==> src/rtl/cnn_mem_rd_arb_if.sv <==
// ---------------------------------------------------------------------------
// cnn_mem_rd_arb_if
// Memory read channel between the CNN read arbiter and the memory.
//
//   mem_req         master->slave  read request, high for the whole transaction
//   mem_start_addr  master->slave  start byte address, held while mem_req is high
//   mem_size_bytes  master->slave  transaction byte count, held while mem_req is high
//   mem_valid       slave->master  data beat valid
//   mem_last        slave->master  current beat is the transaction's last
//   mem_data        slave->master  beat data
//   mem_last_valid  slave->master  index of the last valid byte in the beat
//
// Modports: master (arbiter side), slave (memory side).
// ---------------------------------------------------------------------------
interface cnn_mem_rd_arb_if #(
    parameter int ADDR_WIDTH = 19,
    parameter int DATA_BYTES = 32,
    parameter int SIZE_WIDTH = 8
);
    logic                          mem_req;
    logic [ADDR_WIDTH-1:0]         mem_start_addr;
    logic [SIZE_WIDTH-1:0]         mem_size_bytes;
    logic                          mem_valid;
    logic                          mem_last;
    logic [DATA_BYTES*8-1:0]       mem_data;
    logic [$clog2(DATA_BYTES)-1:0] mem_last_valid;

    modport master (
        output mem_req, mem_start_addr, mem_size_bytes,
        input  mem_valid, mem_last, mem_data, mem_last_valid
    );

    modport slave (
        input  mem_req, mem_start_addr, mem_size_bytes,
        output mem_valid, mem_last, mem_data, mem_last_valid
    );
endinterface

==> src/rtl/cnn_mem_rd_arb.sv <==
// ---------------------------------------------------------------------------
// cnn_mem_rd_arb
// Shares the CNN's single memory read port between three requesters
// (pic, wgt, bias). A winner's address/size are latched in IDLE; the winner
// owns the port until its last beat, and only the owner sees valid strobes.
//
// Ports:
//   clk, rst                      clock, asynchronous active-high reset
//   <r>_req / <r>_addr / <r>_size request, start byte address, byte count
//   <r>_valid                     data beat valid for requester <r>
//   rd_data / rd_last / rd_last_valid  broadcast beat data, last flag, last byte index
//   arb_busy                      a transaction is outstanding
//   arb_owner                     0 none, 1 pic, 2 wgt, 3 bias
//   mem                           memory read channel (master modport)
//
// Build option: define CNN_RD_ARB_RR_EN for round-robin arbitration
// (pic -> wgt -> bias -> pic, starting after the last owner). Without it the
// policy is fixed priority bias > wgt > pic.
// ---------------------------------------------------------------------------
module cnn_mem_rd_arb #(
    parameter int ADDR_WIDTH = 19,
    parameter int DATA_BYTES = 32,
    parameter int SIZE_WIDTH = 8
) (
    input  logic                          clk,
    input  logic                          rst,
    input  logic                          pic_req,
    input  logic                          wgt_req,
    input  logic                          bias_req,
    input  logic [ADDR_WIDTH-1:0]         pic_addr,
    input  logic [ADDR_WIDTH-1:0]         wgt_addr,
    input  logic [ADDR_WIDTH-1:0]         bias_addr,
    input  logic [SIZE_WIDTH-1:0]         pic_size,
    input  logic [SIZE_WIDTH-1:0]         wgt_size,
    input  logic [SIZE_WIDTH-1:0]         bias_size,
    output logic                          pic_valid,
    output logic                          wgt_valid,
    output logic                          bias_valid,
    output logic                          rd_last,
    output logic [DATA_BYTES*8-1:0]       rd_data,
    output logic [$clog2(DATA_BYTES)-1:0] rd_last_valid,
    output logic                          arb_busy,
    output logic [1:0]                    arb_owner,
    cnn_mem_rd_arb_if.master              mem
);

    typedef enum logic {IDLE, BUSY} state_e;
    typedef enum logic [1:0] {OWN_NONE = 2'd0, OWN_PIC = 2'd1, OWN_WGT = 2'd2, OWN_BIAS = 2'd3} owner_e;

    state_e                state;
    owner_e                owner;
    owner_e                winner;
    logic [ADDR_WIDTH-1:0] win_addr;
    logic [SIZE_WIDTH-1:0] win_size;
`ifdef CNN_RD_ARB_RR_EN
    owner_e                rr_last;   // owner of the most recently completed transaction
`endif

    // NOTE: every signal written here gets a default first, so no path leaves
    // it unassigned and no latch is inferred.
    always_comb begin
        winner   = OWN_NONE;
        win_addr = '0;
        win_size = '0;
`ifdef CNN_RD_ARB_RR_EN
        // Search starts at the requester after the previous owner.
        case (rr_last)
            OWN_PIC: begin
                if      (wgt_req)  winner = OWN_WGT;
                else if (bias_req) winner = OWN_BIAS;
                else if (pic_req)  winner = OWN_PIC;
            end
            OWN_WGT: begin
                if      (bias_req) winner = OWN_BIAS;
                else if (pic_req)  winner = OWN_PIC;
                else if (wgt_req)  winner = OWN_WGT;
            end
            default: begin
                if      (pic_req)  winner = OWN_PIC;
                else if (wgt_req)  winner = OWN_WGT;
                else if (bias_req) winner = OWN_BIAS;
            end
        endcase
`else
        if      (bias_req) winner = OWN_BIAS;
        else if (wgt_req)  winner = OWN_WGT;
        else if (pic_req)  winner = OWN_PIC;
`endif
        case (winner)
            OWN_PIC:  begin win_addr = pic_addr;  win_size = pic_size;  end
            OWN_WGT:  begin win_addr = wgt_addr;  win_size = wgt_size;  end
            OWN_BIAS: begin win_addr = bias_addr; win_size = bias_size; end
            default:  begin win_addr = '0;        win_size = '0;        end
        endcase
    end

    // NOTE: state registers use non-blocking assignments so every register
    // samples pre-edge values; reset is asynchronous and takes effect at once.
    always_ff @(posedge clk or posedge rst) begin
        if (rst) begin
            state              <= IDLE;
            owner              <= OWN_NONE;
            mem.mem_req        <= 1'b0;
            mem.mem_start_addr <= '0;
            mem.mem_size_bytes <= '0;
`ifdef CNN_RD_ARB_RR_EN
            rr_last            <= OWN_BIAS;   // pic searched first after reset
`endif
        end else begin
            case (state)
                IDLE: begin
                    if (winner != OWN_NONE) begin
                        state              <= BUSY;
                        owner              <= winner;
                        mem.mem_req        <= 1'b1;
                        mem.mem_start_addr <= win_addr;
                        mem.mem_size_bytes <= win_size;
                    end
                end
                BUSY: begin
                    // Requester inputs are ignored until the owner's last beat.
                    if (mem.mem_valid && mem.mem_last) begin
                        state       <= IDLE;
                        owner       <= OWN_NONE;
                        mem.mem_req <= 1'b0;
`ifdef CNN_RD_ARB_RR_EN
                        rr_last     <= owner;
`endif
                    end
                end
                default: state <= IDLE;
            endcase
        end
    end

    assign arb_busy  = (state == BUSY);
    assign arb_owner = owner;

    // Beats arriving while IDLE are dropped: owner is OWN_NONE there.
    assign pic_valid  = mem.mem_valid && (state == BUSY) && (owner == OWN_PIC);
    assign wgt_valid  = mem.mem_valid && (state == BUSY) && (owner == OWN_WGT);
    assign bias_valid = mem.mem_valid && (state == BUSY) && (owner == OWN_BIAS);

    assign rd_data       = mem.mem_data;
    assign rd_last       = mem.mem_last & mem.mem_valid;
    assign rd_last_valid = mem.mem_last_valid;

endmodule

==> src/flat_wrapper.sv <==
// flat-port wrapper written by rule: the top's interface ports become plain ports
module cnn_mem_rd_arb_flat 
#(
    parameter int ADDR_WIDTH = 19,
    parameter int DATA_BYTES = 32,
    parameter int SIZE_WIDTH = 8
)
  (clk, rst, pic_req, wgt_req, bias_req, pic_addr, wgt_addr, bias_addr, pic_size, wgt_size, bias_size, pic_valid, wgt_valid, bias_valid, rd_last, rd_data, rd_last_valid, arb_busy, arb_owner, mem_mem_req, mem_mem_start_addr, mem_mem_size_bytes, mem_mem_valid, mem_mem_last, mem_mem_data, mem_mem_last_valid);
  cnn_mem_rd_arb_if #(.ADDR_WIDTH(ADDR_WIDTH), .DATA_BYTES(DATA_BYTES), .SIZE_WIDTH(SIZE_WIDTH)) mem_i ();
  input  logic clk;
  input  logic rst;
  input  logic pic_req;
  input  logic wgt_req;
  input  logic bias_req;
  input  logic [ADDR_WIDTH-1:0] pic_addr;
  input  logic [ADDR_WIDTH-1:0] wgt_addr;
  input  logic [ADDR_WIDTH-1:0] bias_addr;
  input  logic [SIZE_WIDTH-1:0] pic_size;
  input  logic [SIZE_WIDTH-1:0] wgt_size;
  input  logic [SIZE_WIDTH-1:0] bias_size;
  output logic pic_valid;
  output logic wgt_valid;
  output logic bias_valid;
  output logic rd_last;
  output logic [DATA_BYTES*8-1:0] rd_data;
  output logic [$clog2(DATA_BYTES)-1:0] rd_last_valid;
  output logic arb_busy;
  output logic [1:0] arb_owner;
  output wire logic [$bits(mem_i.mem_req)-1:0] mem_mem_req;
  output wire logic [$bits(mem_i.mem_start_addr)-1:0] mem_mem_start_addr;
  output wire logic [$bits(mem_i.mem_size_bytes)-1:0] mem_mem_size_bytes;
  input wire logic [$bits(mem_i.mem_valid)-1:0] mem_mem_valid;
  input wire logic [$bits(mem_i.mem_last)-1:0] mem_mem_last;
  input wire logic [$bits(mem_i.mem_data)-1:0] mem_mem_data;
  input wire logic [$bits(mem_i.mem_last_valid)-1:0] mem_mem_last_valid;
  assign mem_mem_req = mem_i.mem_req;
  assign mem_mem_start_addr = mem_i.mem_start_addr;
  assign mem_mem_size_bytes = mem_i.mem_size_bytes;
  assign mem_i.mem_valid = mem_mem_valid;
  assign mem_i.mem_last = mem_mem_last;
  assign mem_i.mem_data = mem_mem_data;
  assign mem_i.mem_last_valid = mem_mem_last_valid;
  cnn_mem_rd_arb #(.ADDR_WIDTH(ADDR_WIDTH), .DATA_BYTES(DATA_BYTES), .SIZE_WIDTH(SIZE_WIDTH)) u_core (.clk(clk), .rst(rst), .pic_req(pic_req), .wgt_req(wgt_req), .bias_req(bias_req), .pic_addr(pic_addr), .wgt_addr(wgt_addr), .bias_addr(bias_addr), .pic_size(pic_size), .wgt_size(wgt_size), .bias_size(bias_size), .pic_valid(pic_valid), .wgt_valid(wgt_valid), .bias_valid(bias_valid), .rd_last(rd_last), .rd_data(rd_data), .rd_last_valid(rd_last_valid), .arb_busy(arb_busy), .arb_owner(arb_owner), .mem(mem_i));
endmodule
==> config.mk <==
export PLATFORM = ihp-sg13g2
export DESIGN_NAME = cnn_mem_rd_arb_flat
export DESIGN_NICKNAME = d
export VERILOG_FILES = /design/src/rtl/cnn_mem_rd_arb_if.sv /design/src/rtl/cnn_mem_rd_arb.sv /design/src/flat_wrapper.sv
export SDC_FILE = /design/constraint.sdc
export NUM_CORES = 1
export LEC_CHECK = 0
export BUFFER_PORTS_ARGS = -buffer_cell sg13g2_buf_4
export CAP_MARGIN = 20
export CORE_AREA = 20 20 201 204
export CTS_CLUSTER_SIZE = 4
export DETAILED_ROUTE_END_ITERATION = 12
export DIE_AREA = 0 0 221 224
export PLACE_DENSITY = 0.62
export SLEW_MARGIN = 20
export SYNTH_ARGS = -nofsm -noshare
export SYNTH_HDL_FRONTEND = slang
export SYNTH_SLANG_ARGS = --single-unit
==> constraint.sdc <==
create_clock -name clk -period 1.05 [get_ports clk]
set_input_delay 0.0525 -clock clk [delete_from_list [all_inputs] [get_ports clk]]
set_output_delay 0.0525 -clock clk [all_outputs]
set_load 0.05 [all_outputs]
==> ihp-sg13g2_excerpts/config.mk <==
# Some lines of ihp-sg13g2/config.mk
# The design's config.mk overrides what is set with ?=.
export DONT_USE_CELLS += \
sg13g2_lgcp_1 \
sg13g2_sighold \
sg13g2_slgcp_1 \
sg13g2_dfrbp_2
export CORE_MARGIN ?= 17.5
export PLACE_DENSITY ?= 0.65
export MIN_ROUTING_LAYER    ?= Metal2
export MAX_ROUTING_LAYER    ?= Metal5
==> ihp-sg13g2_excerpts/tech.lef <==
# Some lines of ihp-sg13g2/lef/sg13g2_tech.lef
LAYER Metal2
  TYPE ROUTING ;
  DIRECTION VERTICAL ;
  PITCH 0.48 ;
  WIDTH 0.20 ;
END Metal2
LAYER Metal3
  TYPE ROUTING ;
  DIRECTION HORIZONTAL ;
  PITCH 0.42 ;
  WIDTH 0.20 ;
END Metal3
LAYER Metal4
  TYPE ROUTING ;
  DIRECTION VERTICAL ;
  PITCH 0.48 ;
  WIDTH 0.20 ;
END Metal4
LAYER Metal5
  TYPE ROUTING ;
  DIRECTION HORIZONTAL ;
  PITCH 0.42 ;
  WIDTH 0.20 ;
END Metal5
# Some lines of ihp-sg13g2/lef/sg13g2_stdcell.lef
SITE CoreSite
  CLASS CORE ;
  SIZE 0.48 BY 3.78 ;
END CoreSite
==> ihp-sg13g2_excerpts/setRC.tcl <==
# Some lines of ihp-sg13g2/setRC.tcl
# Resistance in kohm and capacitance in pF, per um of wire. Final timing uses extracted values instead.
set_layer_rc -layer Metal2 -resistance 2.53519E-03 -capacitance 1.69121E-04
set_layer_rc -layer Metal3 -resistance 1.54329E-03 -capacitance 1.82832E-04
set_layer_rc -layer Metal4 -resistance 6.31424E-04 -capacitance 1.66454E-04
set_layer_rc -layer Metal5 -resistance 6.84051E-04 -capacitance 8.57431E-05
set_wire_rc -signal -resistance 2.07259E-03 -capacitance 1.73072E-04
set_wire_rc -clock -resistance 2.48603E-03 -capacitance 1.44812E-04
==> ihp-sg13g2_excerpts/cells.lib <==
/* An excerpt, not the whole library; the values are those that the flow read. It holds, for a
   selection of cell families, the type with the most instances after synthesis (run 1). Some cells
   of the worst setup path after layout (run 1) are included. Some of that path's arcs have their
   delay table, with only the index points near the path's slews and loads. Everything else is left
   out. */
/* ihp-sg13g2/lib/sg13g2_stdcell_typ_1p20V_25C.lib */
library (sg13g2_stdcell_typ_1p20V_25C) {
  delay_model : table_lookup;
  capacitive_load_unit (1,pf);
  leakage_power_unit : "1pW";
  time_unit : "1ns";
  voltage_unit : "1V";
  nom_temperature : 25;
  nom_voltage : 1.2;
  operating_conditions (sg13g2_stdcell_typ_1p20V_25C) {
    process : 1;
    temperature : 25;
    voltage : 1.2;
  }
  lu_table_template (TIMING_DELAY_7x7ds1) {
    variable_1 : input_net_transition;
    variable_2 : total_output_net_capacitance;
  }
  cell (sg13g2_a221oi_1) {
    area : 14.5152;
    cell_leakage_power : 157.856;
    pin (Y) {
      direction : "output";
      function : "!((A1*A2)+(B1*B2)+C1)";
    }
    pin (A1) {
      direction : "input";
      capacitance : 0.00296655;
    }
    pin (A2) {
      direction : "input";
      capacitance : 0.00300247;
    }
    pin (B1) {
      direction : "input";
      capacitance : 0.00292453;
    }
    pin (B2) {
      direction : "input";
      capacitance : 0.00302059;
    }
    pin (C1) {
      direction : "input";
      capacitance : 0.0028559;
    }
  }
  cell (sg13g2_buf_1) {
    area : 7.2576;
    cell_leakage_power : 110.317;
    pin (X) {
      direction : "output";
      function : "A";
    }
    pin (A) {
      direction : "input";
      capacitance : 0.00226339;
    }
  }
  cell (sg13g2_buf_2) {
    area : 9.072;
    pin (X) {
      direction : "output";
      function : "A";
      timing () {
        related_pin : "A";
        timing_sense : positive_unate;
        timing_type : combinational;
        cell_rise (TIMING_DELAY_7x7ds1) {
          index_1 ("0.0186, 0.0966, 0.174");
          index_2 ("0.001, 0.0468, 0.078");
          values ( \
            "0.0560683, 0.126202, 0.169967", \
            "0.0935084, 0.164723, 0.20844", \
            "0.117733, 0.190429, 0.234213" \
          );
        }
      }
    }
    pin (A) {
      direction : "input";
      capacitance : 0.00261926;
    }
  }
  cell (sg13g2_buf_4) {
    area : 14.5152;
    pin (X) {
      direction : "output";
      function : "A";
      timing () {
        related_pin : "A";
        timing_sense : positive_unate;
        timing_type : combinational;
        cell_rise (TIMING_DELAY_7x7ds1) {
          index_1 ("0.0186, 0.0966, 0.174");
          index_2 ("0.001, 0.0936");
          values ( \
            "0.0708627, 0.146472", \
            "0.112562, 0.189354", \
            "0.142069, 0.221334" \
          );
        }
      }
    }
    pin (A) {
      direction : "input";
      capacitance : 0.00370215;
    }
  }
  cell (sg13g2_dfrbpq_1) {
    area : 48.9888;
    cell_leakage_power : 510.516;
    pin (Q) {
      direction : "output";
      function : "IQ";
      timing () {
        related_pin : "CLK";
        timing_sense : non_unate;
        timing_type : rising_edge;
        cell_rise (TIMING_DELAY_7x7ds1) {
          index_1 ("0.0186, 0.0966");
          index_2 ("0.001, 0.0234");
          values ( \
            "0.156312, 0.221556", \
            "0.193883, 0.259702" \
          );
        }
      }
    }
    pin (CLK) {
      direction : "input";
      capacitance : 0.00276968;
    }
    pin (D) {
      direction : "input";
      capacitance : 0.00141962;
    }
    pin (RESET_B) {
      direction : "input";
      capacitance : 0.00508666;
    }
    ff (IQ,IQN) {
      clear : "RESET_B'";
      clocked_on : "CLK";
      next_state : "D";
    }
  }
  cell (sg13g2_nand2_1) {
    area : 7.2576;
    pin (Y) {
      direction : "output";
      function : "!(A*B)";
      timing () {
        related_pin : "A";
        timing_sense : negative_unate;
        timing_type : combinational;
        cell_fall (TIMING_DELAY_7x7ds1) {
          index_1 ("0.0186, 0.0966");
          index_2 ("0.001, 0.0234");
          values ( \
            "0.0301493, 0.124142", \
            "0.0529312, 0.165599" \
          );
        }
      }
    }
    pin (A) {
      direction : "input";
      capacitance : 0.00288593;
    }
    pin (B) {
      direction : "input";
      capacitance : 0.00297812;
    }
  }
  cell (sg13g2_nor2b_1) {
    area : 9.072;
    cell_leakage_power : 130.258;
    pin (Y) {
      direction : "output";
      function : "!(A+!B_N)";
    }
    pin (A) {
      direction : "input";
      capacitance : 0.00292348;
    }
    pin (B_N) {
      direction : "input";
      capacitance : 0.00226593;
    }
  }
  cell (sg13g2_nor3_2) {
    area : 16.3296;
    pin (Y) {
      direction : "output";
      function : "!(A+B+C)";
      timing () {
        related_pin : "C";
        timing_sense : negative_unate;
        timing_type : combinational;
        cell_rise (TIMING_DELAY_7x7ds1) {
          index_1 ("0.0966, 0.174");
          index_2 ("0.001, 0.0468, 0.078");
          values ( \
            "0.0695274, 0.282839, 0.420789", \
            "0.0837911, 0.313448, 0.451341" \
          );
        }
      }
    }
    pin (A) {
      direction : "input";
      capacitance : 0.00575969;
    }
    pin (B) {
      direction : "input";
      capacitance : 0.0057518;
    }
    pin (C) {
      direction : "input";
      capacitance : 0.00557185;
    }
  }
  cell (sg13g2_o21ai_1) {
    area : 9.072;
    cell_leakage_power : 126.64;
    pin (Y) {
      direction : "output";
      function : "!((A1+A2)*B1)";
    }
    pin (A1) {
      direction : "input";
      capacitance : 0.00337155;
    }
    pin (A2) {
      direction : "input";
      capacitance : 0.0033406;
    }
    pin (B1) {
      direction : "input";
      capacitance : 0.00320963;
    }
  }
}
* Word level (Yosys, flattened, before mapping)
Index checks and enable logic that the tools add are counted.
Cells by class: div/mod/pow operators 0, bitwise logic cells 2, $lt $le $gt $ge 0, multiply operators 0, reductions and logical operators 8, multiplexer cells 14, $add $sub $neg 0, shifts and indexed selects 0, eq/ne operators 8
Operator list (number):
- case mux 19 bit (3 select lines) | 1
- case mux 8 bit (3 select lines) | 1
- == test 2 bit (second input constant) | 4
- two-way mux 2 bit | 4
- logical AND 1 bit | 5
- two-way mux 1 bit | 5
- == test 2 x 1 -> 1 bit (second input constant) | 2
- case mux 1 bit (2 select lines) | 2
- case mux 2 bit (2 select lines) | 1
- AND reduction 2 bit | 2
- inequality test 2 x 1 -> 1 bit (second input constant) | 1
- inequality test 2 bit (second input constant) | 1
- nonzero test 2 bit | 1
- AND 1 bit | 1
- inverter 1 bit | 1
Word-level totals: input bits 349, flip-flop bits (word level) 31, RAM bits 0, latch bits 0, memories kept 0, ROM bits 0

* Depth between registers and ports, before layout
Gate-level depths: netlist (run 1).
depth in word-level cells 6, gate-level depth with buffers 6, mapped depth without buffers 3

* Worst setup path before layout (run 1)
OpenSTA, ideal clock, no wires.
kind reg-to-output, start register u_core.state, in the netlist u_core.arb_busy, end output wgt_valid, path buffers 2, arrival time 1.161 ns, cell stages (with the launch flop) 5, data required time 0.998 ns, path slack -0.164 ns, cells stage by stage dfrbpq_1 > buf_8 > buf_2 > nand2_1 > nor3_1
On the way: word-level cells in the longest chain between the ends 2
Ends and longest elaborated chain:
- start: declaration | line cnn_mem_rd_arb.sv:50 | state_e state;
- start signal: assignment | line cnn_mem_rd_arb.sv:101 | state <= IDLE;
- start signal: assignment | line cnn_mem_rd_arb.sv:113 | state <= BUSY;
- start signal: assignment | line cnn_mem_rd_arb.sv:123 | state <= IDLE;
- logical AND 1 bit (2 in a row) | line cnn_mem_rd_arb.sv:141 | assign wgt_valid = mem.mem_valid && (state == BUSY) && (owner == OWN_WGT);
- end: declaration | line flat_wrapper.sv:22 | output logic wgt_valid;
Every way passes these cells.

* Final worst setup path (run 1)
Same ends and word-level chain as after synthesis.

* The excerpt's cells in the synthesized netlist (run 1)
Instances and area:
- buf_1 | number 270, total area 1959.6 sq um
- o21ai_1 | number 54, total area 489.9 sq um
- dfrbpq_1 | number 31, total area 1518.7 sq um
- a221oi_1 | number 27, total area 391.9 sq um
- nor2b_1 | number 27, total area 244.9 sq um
- buf_4 | number 6, total area 87.1 sq um
- buf_2 | number 5, total area 45.4 sq um
- nand2_1 | number 3, total area 21.8 sq um
- nor3_2 | number 1, total area 16.3 sq um
- types not in the excerpt (13) | number 54, total area 685.8 sq um
- total | number 478, total area 5461.3 sq um

* Cell delays on the worst setup path of the routed design (run 1)
Extracted parasitics: loads include the wires, and delays are computed at the effective capacitance, not at the whole load.
Launch: kind reg-to-output, launch clock arrival 0.1680 ns
Arcs:
- dfrbpq_1 | pins CLK -> Q, transitions rise -> rise, input wire delay 0.0000 ns, input transition 0.0268 ns, load capacitance 0.0181 pF, arc delay 0.2101 ns, arrival at the output 0.3781 ns
- buf_2 | pins A -> X, transitions rise -> rise, input wire delay 0.0001 ns, input transition 0.0814 ns, load capacitance 0.0315 pF, arc delay 0.1332 ns, arrival at the output 0.5114 ns
- nand2_1 | pins A -> Y, transitions rise -> fall, input wire delay 0.0004 ns, input transition 0.0743 ns, load capacitance 0.0171 pF, arc delay 0.1235 ns, arrival at the output 0.6353 ns
- nor3_2 | pins C -> Y, transitions fall -> rise, input wire delay 0.0002 ns, input transition 0.1132 ns, load capacitance 0.0058 pF, arc delay 0.0951 ns, arrival at the output 0.7306 ns
- buf_4 | pins A -> X, transitions rise -> rise, input wire delay 0.0001 ns, input transition 0.0852 ns, load capacitance 0.0532 pF, arc delay 0.1490 ns, arrival at the output 0.8797 ns
At the end point: arrival time 0.8807 ns, data required time 0.9975 ns, path slack 0.1168 ns

==> impl_results.md, run 1 <==
* Number of global-route vias before repair at 2,721
* Io pins at 645
* Tcrit/Tclk final at 88.9%
* Worst r2r src: u_core.arb_busy
* Yosys reg bits at 31
* P_sw at 0.00237 W
* Chip Height at 224 um
* Die ar. at 49,500 sq um
* Final Util at 17.4%
* Clock sink count at 31
* Syn_nets at 827
* Worst-path clk slew at 0.03 ns
* Worst setup EP type: primary output
* Die X at 221 um
* Pins Over Slew Limit at 0
* Pin count of the biggest net entering global routing at 9
* Fillers at 2,326
* Vias at 2,541
* Ys Warns at 1
* Routed Metal2 length at 10,600 um
* CTS Buffer Depth at 2
* Startpoint Class: flop
* DP HPWL at 19,500 um
* Rows at 47
* DR WL/cell at 58.9 um
* Fraction of the yosys area taken by sequential cells at 27.8%
* Antenna violations before repair at 0
* Max-fanout violation count at 0
* Port bufs at 122
* Final #Nets at 720
* Metal4 WL post-DR at 1440 um
* PwrDens at 1180 nW/um^2
* ANT nets after route at 0
* Layout area overhead at 2.06%
* Post-synthesis cell count at 478
* Pleak at 1690 nW
* Distinct cell type count after synthesis at 22
* Run status: complete, no violations
* DRC viols at 0
* Register Area at 1520 sq um
* Placed cell areas at 5350 sq um
* Grt total ovfl at 0
* Multi-input logic area at 1680 sq um
* Seq pwr share at 40.1%
* Ant diodes at 0
* Fmax at 1070 MHz
* Combinational power share at 44.8%
* Switching Share at 36.1%
* Post-synth top area cell: buf_1
* Peak VDD IR at 0.00806 V
* DR top layer: Metal5
* Final hold viol count at 0
* Setup TNS at 0 ns
* Worst-Skew Late Latency at 0.17 ns
* Critical Path Sink: wgt_valid
* CTS tree: done
* Layout cell share with drive strength beyond 1 at 38.9%
* Post-layout min period at 0.933 ns
* Post-layout total power at 0.00657 W
* Num CTS Buffers at 9
* Max-slew headroom at 91.0%
* WL final at 21,800 um
* Worst setup startpoint: u_core.arb_busy
* Reg2Reg Depth at 4
* GRT Total Usage at 5.55%
* Max-cap violations at 0
* Critical Path Fanout Max at 8
* Worst reg2reg endpoint: u_core.mem.mem_start_addr[3]
* Final Skew at 0.00400 ns
* Final setup viols at 0
* Clock share of power at 15.1%
* Reg2reg setup slack at 0.18 ns
* Internal Power at 0.00420 W
* First-pass GRT wire length at 28,000 um
* Data required time of the worst path at 1.00 ns
* WL Metal3 at 9810 um
* GP Congestion at 0.552
* Crit path DAT at 0.88 ns
* Post-DR vias/cell at 6.87
* Worst-margin pin slew at 0.225 ns
* DRT iter0 DRCs at 125
* Post-synth top area share at 35.9%
* 1st-pass router iterations at 4
* Worst Hold Class: input pin to primary output
* RSZ-0062 raised after global routing: false
* Root buf cell: buf_8
* Critical path class: flop to primary output
* Syn Area/Cell at 11.4 sq um
* Dominant cells by area after synthesis: buf_1 (36%), dfrbpq_1 (28%), o21ai_1 (9.0%)
* Final instance area at 5570 sq um
* TAP cells at 0
* Htree depth at 3
* Post-Syn Area at 5460 sq um
* Hold_buf cts at 0
* Starting Density at 17.0%
* Core footprint at 32,100 sq um
-- cell usage after synthesis --
cell      count
or3_1        26
a21o_1        1
nor2b_1      27
and2_1        1
buf_2         5
dfrbpq_1     31
nor2b_2       1
buf_4         6
a21oi_1       2
buf_8         7
or2_1         3
o21ai_1      54
buf_1       270
inv_1         4
a22oi_1       1
nand3b_1      1
a221oi_1     27
mux2_1        1
nand2_1       3
nor3_2        1
nor2_1        4
nor3_1        2
-- kinds of logic after synthesis --
kind of cell | share of synthesized area (%)
and+or+nand+nor | 13.2
DFF | 27.8
buffers and inverters | 41.7
muxes | 0.332
AOI/OAI and AO/OA | 16.9
-- routing by layer --
layer	up-vias	track usage (%)
Metal4	2	1.76
Metal1	1134	-
Metal5	-	0
Metal3	149	8.74
Metal2	1256	12.2
-- layout make-up --
cell class | count | share of cell area (%)
Clock buffer | 9 | 3.81
Clock inverter | 1 | 0.0977
Inverter | 4 | 0.391
Multi-Input combinational cell | 155 | 30.2
Sequential cell | 31 | 27.2
Timing Repair Buffer | 170 | 38.3
-- worst max-delay path, stage by stage, from the launching register on --
cell and delay (ns):
dfrbpq_1 0.21, buf_2 0.13, nand2_1 0.12, nor3_2 0.10
buf_4 0.15
-- power by group through the flow --
stage	logic, W	registers, W	clock network [W]
2_1_floorplan	0.00196	0.00349	0
3_3_place_gp	0.00295	0.00267	0
3_5_place_dp	0.00297	0.00266	0
4_1_cts	0.00298	0.00265	0.00101
5_1_grt	0.00314	0.00270	0.00106
6_report	0.00294	0.00263	0.000991
-- stage by stage --
| step | setup WS, ns | hold WS [ns] | std cells |
|---|---|---|---|
| 2_1_floorplan | 0.0217 | 0.222 | 478 |
| 5_1_grt | 0.0194 | 0.105 | 370 |
| 4_1_cts | 0.0290 | 0.105 | 370 |
| 3_3_place_gp | 0.167 | 0.105 | 360 |
| 3_5_place_dp | 0.132 | 0.105 | 360 |
| 6_report | 0.117 | 0.105 | 370 |
-- cells in the final DEF, fill, tap and decap left out, drive strengths merged, types with 3 or more instances in the layout --
| cell type | instances |
|---|---|
| buf | 179 |
| a221oi | 27 |
| or2 | 3 |
| nand2 | 3 |
| nor2b | 28 |
| nor2 | 4 |
| nor3 | 3 |
| or3 | 26 |
| inv | 5 |
| dfrbpq | 31 |
| o21ai | 54 |
-- how the worst min path moves through the flow --
stage	from	endpoint	cells past startpoint
CTS	mem_mem_data[0]	rd_data[0]	0
global placement	mem_mem_data[0]	rd_data[0]	0
floorplan	mem_mem_valid	wgt_valid	2
finish	mem_mem_data[140]	rd_data[140]	0
detailed placement	mem_mem_data[0]	rd_data[0]	0
global route	mem_mem_data[16]	rd_data[16]	0
-- sequential cells by signal, indices dropped and copies added, names as in the netlist --
register                   count
u_core.mem.mem_req             1
u_core.arb_owner               2
u_core.arb_busy                1
u_core.mem.mem_size_bytes      8
u_core.mem.mem_start_addr     19
-- timing repair --
action / CTS / global route
setup buffers: 0 / 0
gates resized for setup: 0 / 1
setup endpoints to repair: 0 / 3
Power figures use the tool's default switching activity.
==> inputs of run 2 (changes only) <==
CTS_BUF_LIST = sg13g2_buf_4 sg13g2_buf_8   (was default)
PLACE_DENSITY = default   (was 0.62)
PLACE_DENSITY_LB_ADDON = 0.15   (was default)
==> run 2 against run 1 <==
  * Sequential share of layout area down 0.52 points
  * Fmax increased by 2.5%
  * Clock-buffer cell count did not move
  * Largest cell class unchanged
  * Non-clock buffer count fell by 2
  * First-iteration DRC count rose by 2.4%
  * Critical path depth stayed put
  * Wire length grew 58%
  * Critical endpoint is now pic_valid
==> impl_results.md, run 2 (same netlist as run 1, synthesis figures left out) <==
* Worst setup EP type: primary output
* TAP cells at 0
* Die X at 221 um
* Largest Register: u_core.mem.mem_start_addr
* Final setup viols at 0
* Critical Path Fanout Max at 5
* Crit path DAT at 0.86 ns
* P_sw at 0.00244 W
* Num CTS Buffers at 9
* Combinational power share at 45.6%
* Worst-margin pin slew at 0.218 ns
* Max-fanout violation count at 0
* Io pins at 645
* Crit-path max cell delay at 0.21 ns
* DP HPWL at 32,300 um
* Worst Hold Class: input pin to primary output
* RSZ-0062 raised after global routing: false
* Worst-Skew Late Latency at 0.17 ns
* Max-slew headroom at 91.3%
* Fmax at 1100 MHz
* Commonest non-fill, non-tap cell in the layout: buf_4
* Tcrit/Tclk final at 86.7%
* CTS Buffer Depth at 2
* Final hold viol count at 0
* WL final at 34,400 um
* Largest register FFs at 19
* CTS tree: done
* First-pass GRT wire length at 41,400 um
* Peak VDD IR at 0.00781 V
* Post-DR vias/cell at 7.04
* GP Congestion at 0.773
* Hold_ws at 0.105 ns
* PwrDens at 1180 nW/um^2
* DRT iter0 DRCs at 128
* Fillers at 2,344
* Worst-path clk slew at 0.03 ns
* Worst path cell trace: buf_2 -> inv_1 -> nor3_2 -> buf_4
* Critical path class: flop to primary output
* Grt total ovfl at 0
* Clock sink count at 31
* Ant diodes at 0
* Internal Power at 0.00426 W
* Seq pwr share at 39.5%
* Vias at 2,591
* Most frequent cells in the layout: buf_4 (125), o21ai_1 (54), dfrbpq_1 (30)
* DR WL/cell at 93.6 um
* Clock share of power at 14.9%
* Port bufs at 122
* Switching Share at 36.4%
* Final Skew at 0.00152 ns
* Number of global-route vias before repair at 2,927
* Data required time of the worst path at 1.00 ns
* Reg2Reg Depth at 5
* Antenna violations before repair at 0
* DRC viols at 0
* ANT nets after route at 0
* Layout cell share with drive strength beyond 1 at 42.7%
* Htree depth at 3
* Rows at 47
* Final #Nets at 718
* Chip Height at 224 um
* Worst hold path stage count at 0
* 1st-pass router iterations at 4
* Die ar. at 49,500 sq um
* Core footprint at 32,100 sq um
* Pleak at 1690 nW
* Pins Over Slew Limit at 0
* Startpoint Class: flop
* Crit-path slowest cell: dfrbpq_2
* Root buf cell: buf_8
* GRT Total Usage at 8.77%
* Layout area overhead at 4.15%
* Post-layout min period at 0.910 ns
* Run status: complete, no violations
* Setup TNS at 0 ns
* Max-cap violations at 0
* Pin count of the biggest net entering global routing at 9
* Starting Density at 17.0%
## run 2: cell types whose count changed in the layout (fill, tap and decap cells not counted)
| cell | delta |
|---|---|
| buf_4 | +3 |
| dfrbpq_1 | -1 |
| buf_2 | +2 |
| nand2_2 | +1 |
| nand2_1 | -1 |
| dfrbpq_2 | +1 |
| buf_1 | -13 |
| buf_8 | +6 |
## run 2: path summary, 6_finish.rpt
path / end / slack [ns] / startpoint
max in group asynchronous: u_core.mem.mem_start_addr[2] / 0.51 / rst
min in group asynchronous: u_core.mem.mem_start_addr[12] / 0.26 / rst
hold reg to reg: u_core.mem.mem_start_addr[12] / 0.30 / u_core.mem.mem_start_addr[12]
setup reg to reg: u_core.mem.mem_size_bytes[6] / 0.21 / u_core.arb_busy
hold / removal: rd_data[197] / 0.11 / mem_mem_data[197]
setup / recovery: pic_valid / 0.14 / u_core.arb_busy
## run 2: what timing repair did
item | CTS | global route
setup buffers | 0 | 0
setup endpoints to repair | 0 | 3
gates resized for setup | 0 | 3
hold buffers | 0 | 0
## run 2: metrics by stage
stage	area [sq um]	worst slack, ns	util, %	std cells	total power, W
after floorplan	5480	0.0217	-	478	0.00545
after global placement	5460	0.134	17.0	358	0.00577
after detailed placement	5460	0.0976	17.0	358	0.00574
after CTS	5680	0.0162	17.7	368	0.00676
after global routing	5690	0.0577	17.7	368	0.00702
final	5690	0.140	17.7	368	0.00670
## run 2: worst max-delay path: cells and delay by family (launching register included)
family	cells	cell delay, ns
simple gates	1	0.12
flops	1	0.21
buf+inv	3	0.35
## run 2: cell type report
class                      count  area [sq um]  area share (%)
clock inverter                 1          5.44          0.0957
clock buffer                   9           212            3.73
sequential                    31          1520            26.7
inverter                       4          21.8           0.383
timing repair buffer         168          2240            39.4
multi-input combinational    155          1690            29.6
## run 2: power groups by stage
stage                     registers (W)  logic, W  clock network, W
after floorplan                 0.00349   0.00196                 0
after global placement          0.00266   0.00310                 0
after detailed placement        0.00266   0.00307                 0
after CTS                       0.00265   0.00309           0.00102
after global routing            0.00270   0.00325           0.00107
final                           0.00265   0.00305          0.000998
## run 2: routing by layer
| layer | vias up | wire length [um] | GRT usage, % |
|---|---|---|---|
| Metal1 | 1135 | - | - |
| Metal2 | 1338 | 14600 | 16.5 |
| Metal3 | 102 | 18000 | 16.6 |
| Metal4 | 16 | 1340 | 1.52 |
| Metal5 | - | 536 | 0.522 |
==> inputs of run 3 (changes only) <==
CORE_AREA = 20 20 202 205   (was 20 20 201 204)
DIE_AREA = 0 0 222 225   (was 0 0 221 224)
PLACE_DENSITY = 0.49   (was default)
PLACE_DENSITY_LB_ADDON = default   (was 0.15)
clock period = 1.1 ns   (was 1.05 ns; I/O delays follow)
==> run 3 against run 2 <==
  * Worst hold slack improved by 0.0050 ns
  * Clock skew rose by 0.00054 ns
  * Register-to-register slack improved by 0.02 ns
  * Critical path type unchanged
==> impl_results.md, run 3 (same netlist as run 1, synthesis figures left out) <==
* Run status: complete, no violations
* Critical Path Fanout Max at 7
* Max-fanout violation count at 0
* Commonest non-fill, non-tap cell in the layout: buf_4
* Chip Height at 225 um
* Data required time of the worst path at 1.04 ns
* Vias at 2,682
* Setup TNS at 0 ns
* Startpoint Class: flop
* Pin count of the biggest net entering global routing at 9
* Largest Register: u_core.mem.mem_start_addr
* Post-layout min period at 0.994 ns
* Worst setup EP type: primary output
* GP Congestion at 0.568
* Fmax at 1010 MHz
* Hold_buf cts at 0
* Worst-margin pin slew at 0.236 ns
* Max-cap violations at 0
* 1st-pass router iterations at 4
* DRT iter0 DRCs at 126
* Final #Nets at 718
* ANT nets after route at 0
* Worst Hold Class: input pin to primary output
* PwrDens at 1110 nW/um^2
* Rows at 48
* Die ar. at 50,000 sq um
* Hold_ws at 0.110 ns
* Reg2Reg Depth at 4
* Grt total ovfl at 0
* Most frequent cells in the layout: buf_4 (123), o21ai_1 (54), dfrbpq_1 (31)
* Final setup viols at 0
* Post-layout total power at 0.00630 W
* Antenna violations before repair at 0
* Final Skew at 0.00206 ns
* Clock share of power at 14.7%
* First-pass GRT wire length at 31,600 um
* Max-slew headroom at 90.6%
* Crit path depth at 4
* Worst-Skew Late Latency at 0.17 ns
* RSZ-0062 raised after global routing: false
* Layout cell share with drive strength beyond 1 at 41.0%
* Htree depth at 3
* CTS tree: done
* Switching Share at 36.0%
* GRT Total Usage at 6.21%
* Final hold viol count at 0
* WL final at 24,300 um
* Crit-path max cell delay at 0.25 ns
* Die X at 222 um
* P_sw at 0.00227 W
* CP Buf/Inv Count at 2
* Largest register FFs at 19
* Buffer count from post-CTS setup fixing at 0
* # resized after CTS at 0
* Root buf cell: buf_8
* Pins Over Slew Limit at 0
* Core footprint at 32,900 sq um
* Port bufs at 122
* Combinational power share at 45.1%
* Largest delay share family, worst path: buffers and inverters
* Crit path DAT at 0.94 ns
* DR WL/cell at 66.1 um
* Ant diodes at 0
* Starting Density at 16.6%
* Io pins at 645
* Clock sink count at 31
* Seq pwr share at 40.3%
* Layout area overhead at 4.22%
* Peak VDD IR at 0.00813 V
* Worst-path clk slew at 0.02 ns
* Internal Power at 0.00403 W
* DP HPWL at 22,000 um
* CTS Buffer Depth at 2
* Crit-path slowest cell: dfrbpq_1
* DRC viols at 0
* Num CTS Buffers at 9
* Worst hold path stage count at 0
* TAP cells at 0
* Number of global-route vias before repair at 2,979
* Tcrit/Tclk final at 90.4%
* Worst path cell trace: buf_2 -> nand2_1 -> nor3_2 -> buf_4
* Critical path class: flop to primary output
* Pleak at 1740 nW
* Post-DR vias/cell at 7.29
-- run 3: cell count changes in the layout (fill, tap and decap cells not counted), moves of 2 or more --
cell / before / now
buf_1: 27 / 30
buf_2: 10 / 7
buf_8: 15 / 17
buf_4: 125 / 123
-- run 3: area by class of cell --
cell class                 count  area [sq um]
sequential                    31          1520
clock inverter                 1          5.44
timing repair buffer         168          2260
multi-input combinational    155          1680
clock buffer                   9           212
inverter                       4          21.8
fill                        2403         27200
-- run 3: stage by stage --
step	cell area (sq um)	util [%]	instances	worst slack, ns
final	5690	17.3	368	0.106
after global routing	5690	17.3	368	0.00481
after CTS	5690	17.3	368	0.0404
after detailed placement	5470	16.6	358	0.170
after global placement	5460	16.6	357	0.209
after floorplan	5480	-	478	0.0272
-- run 3: layer usage --
layer	global-route usage, %	wire [um]	vias to the layer above
Metal3	10.0	11000	183
Metal5	0.240	242	-
Metal1	-	-	1133
Metal2	12.7	11100	1358
Metal4	2.30	1970	8
-- run 3: worst paths after layout --
check | from | endpoint | slack (ns)
worst max-delay path | u_core.arb_busy | wgt_valid | 0.11
worst min-delay path | mem_mem_data[164] | rd_data[164] | 0.11
worst max register to register | u_core.arb_busy | u_core.mem.mem_start_addr[2] | 0.23
worst min register to register | u_core.mem.mem_size_bytes[6] | u_core.mem.mem_size_bytes[6] | 0.29
max in group asynchronous | rst | u_core.mem.mem_req | 0.60
min in group asynchronous | rst | u_core.mem.mem_start_addr[3] | 0.19
-- run 3: power groups by stage --
stage	clock network (W)	logic [W]	registers (W)
after global routing	0.000987	0.00303	0.00260
after floorplan	0	0.00187	0.00333
after global placement	0	0.00285	0.00256
after detailed placement	0	0.00288	0.00255
after CTS	0.000942	0.00288	0.00255
final	0.000923	0.00284	0.00254
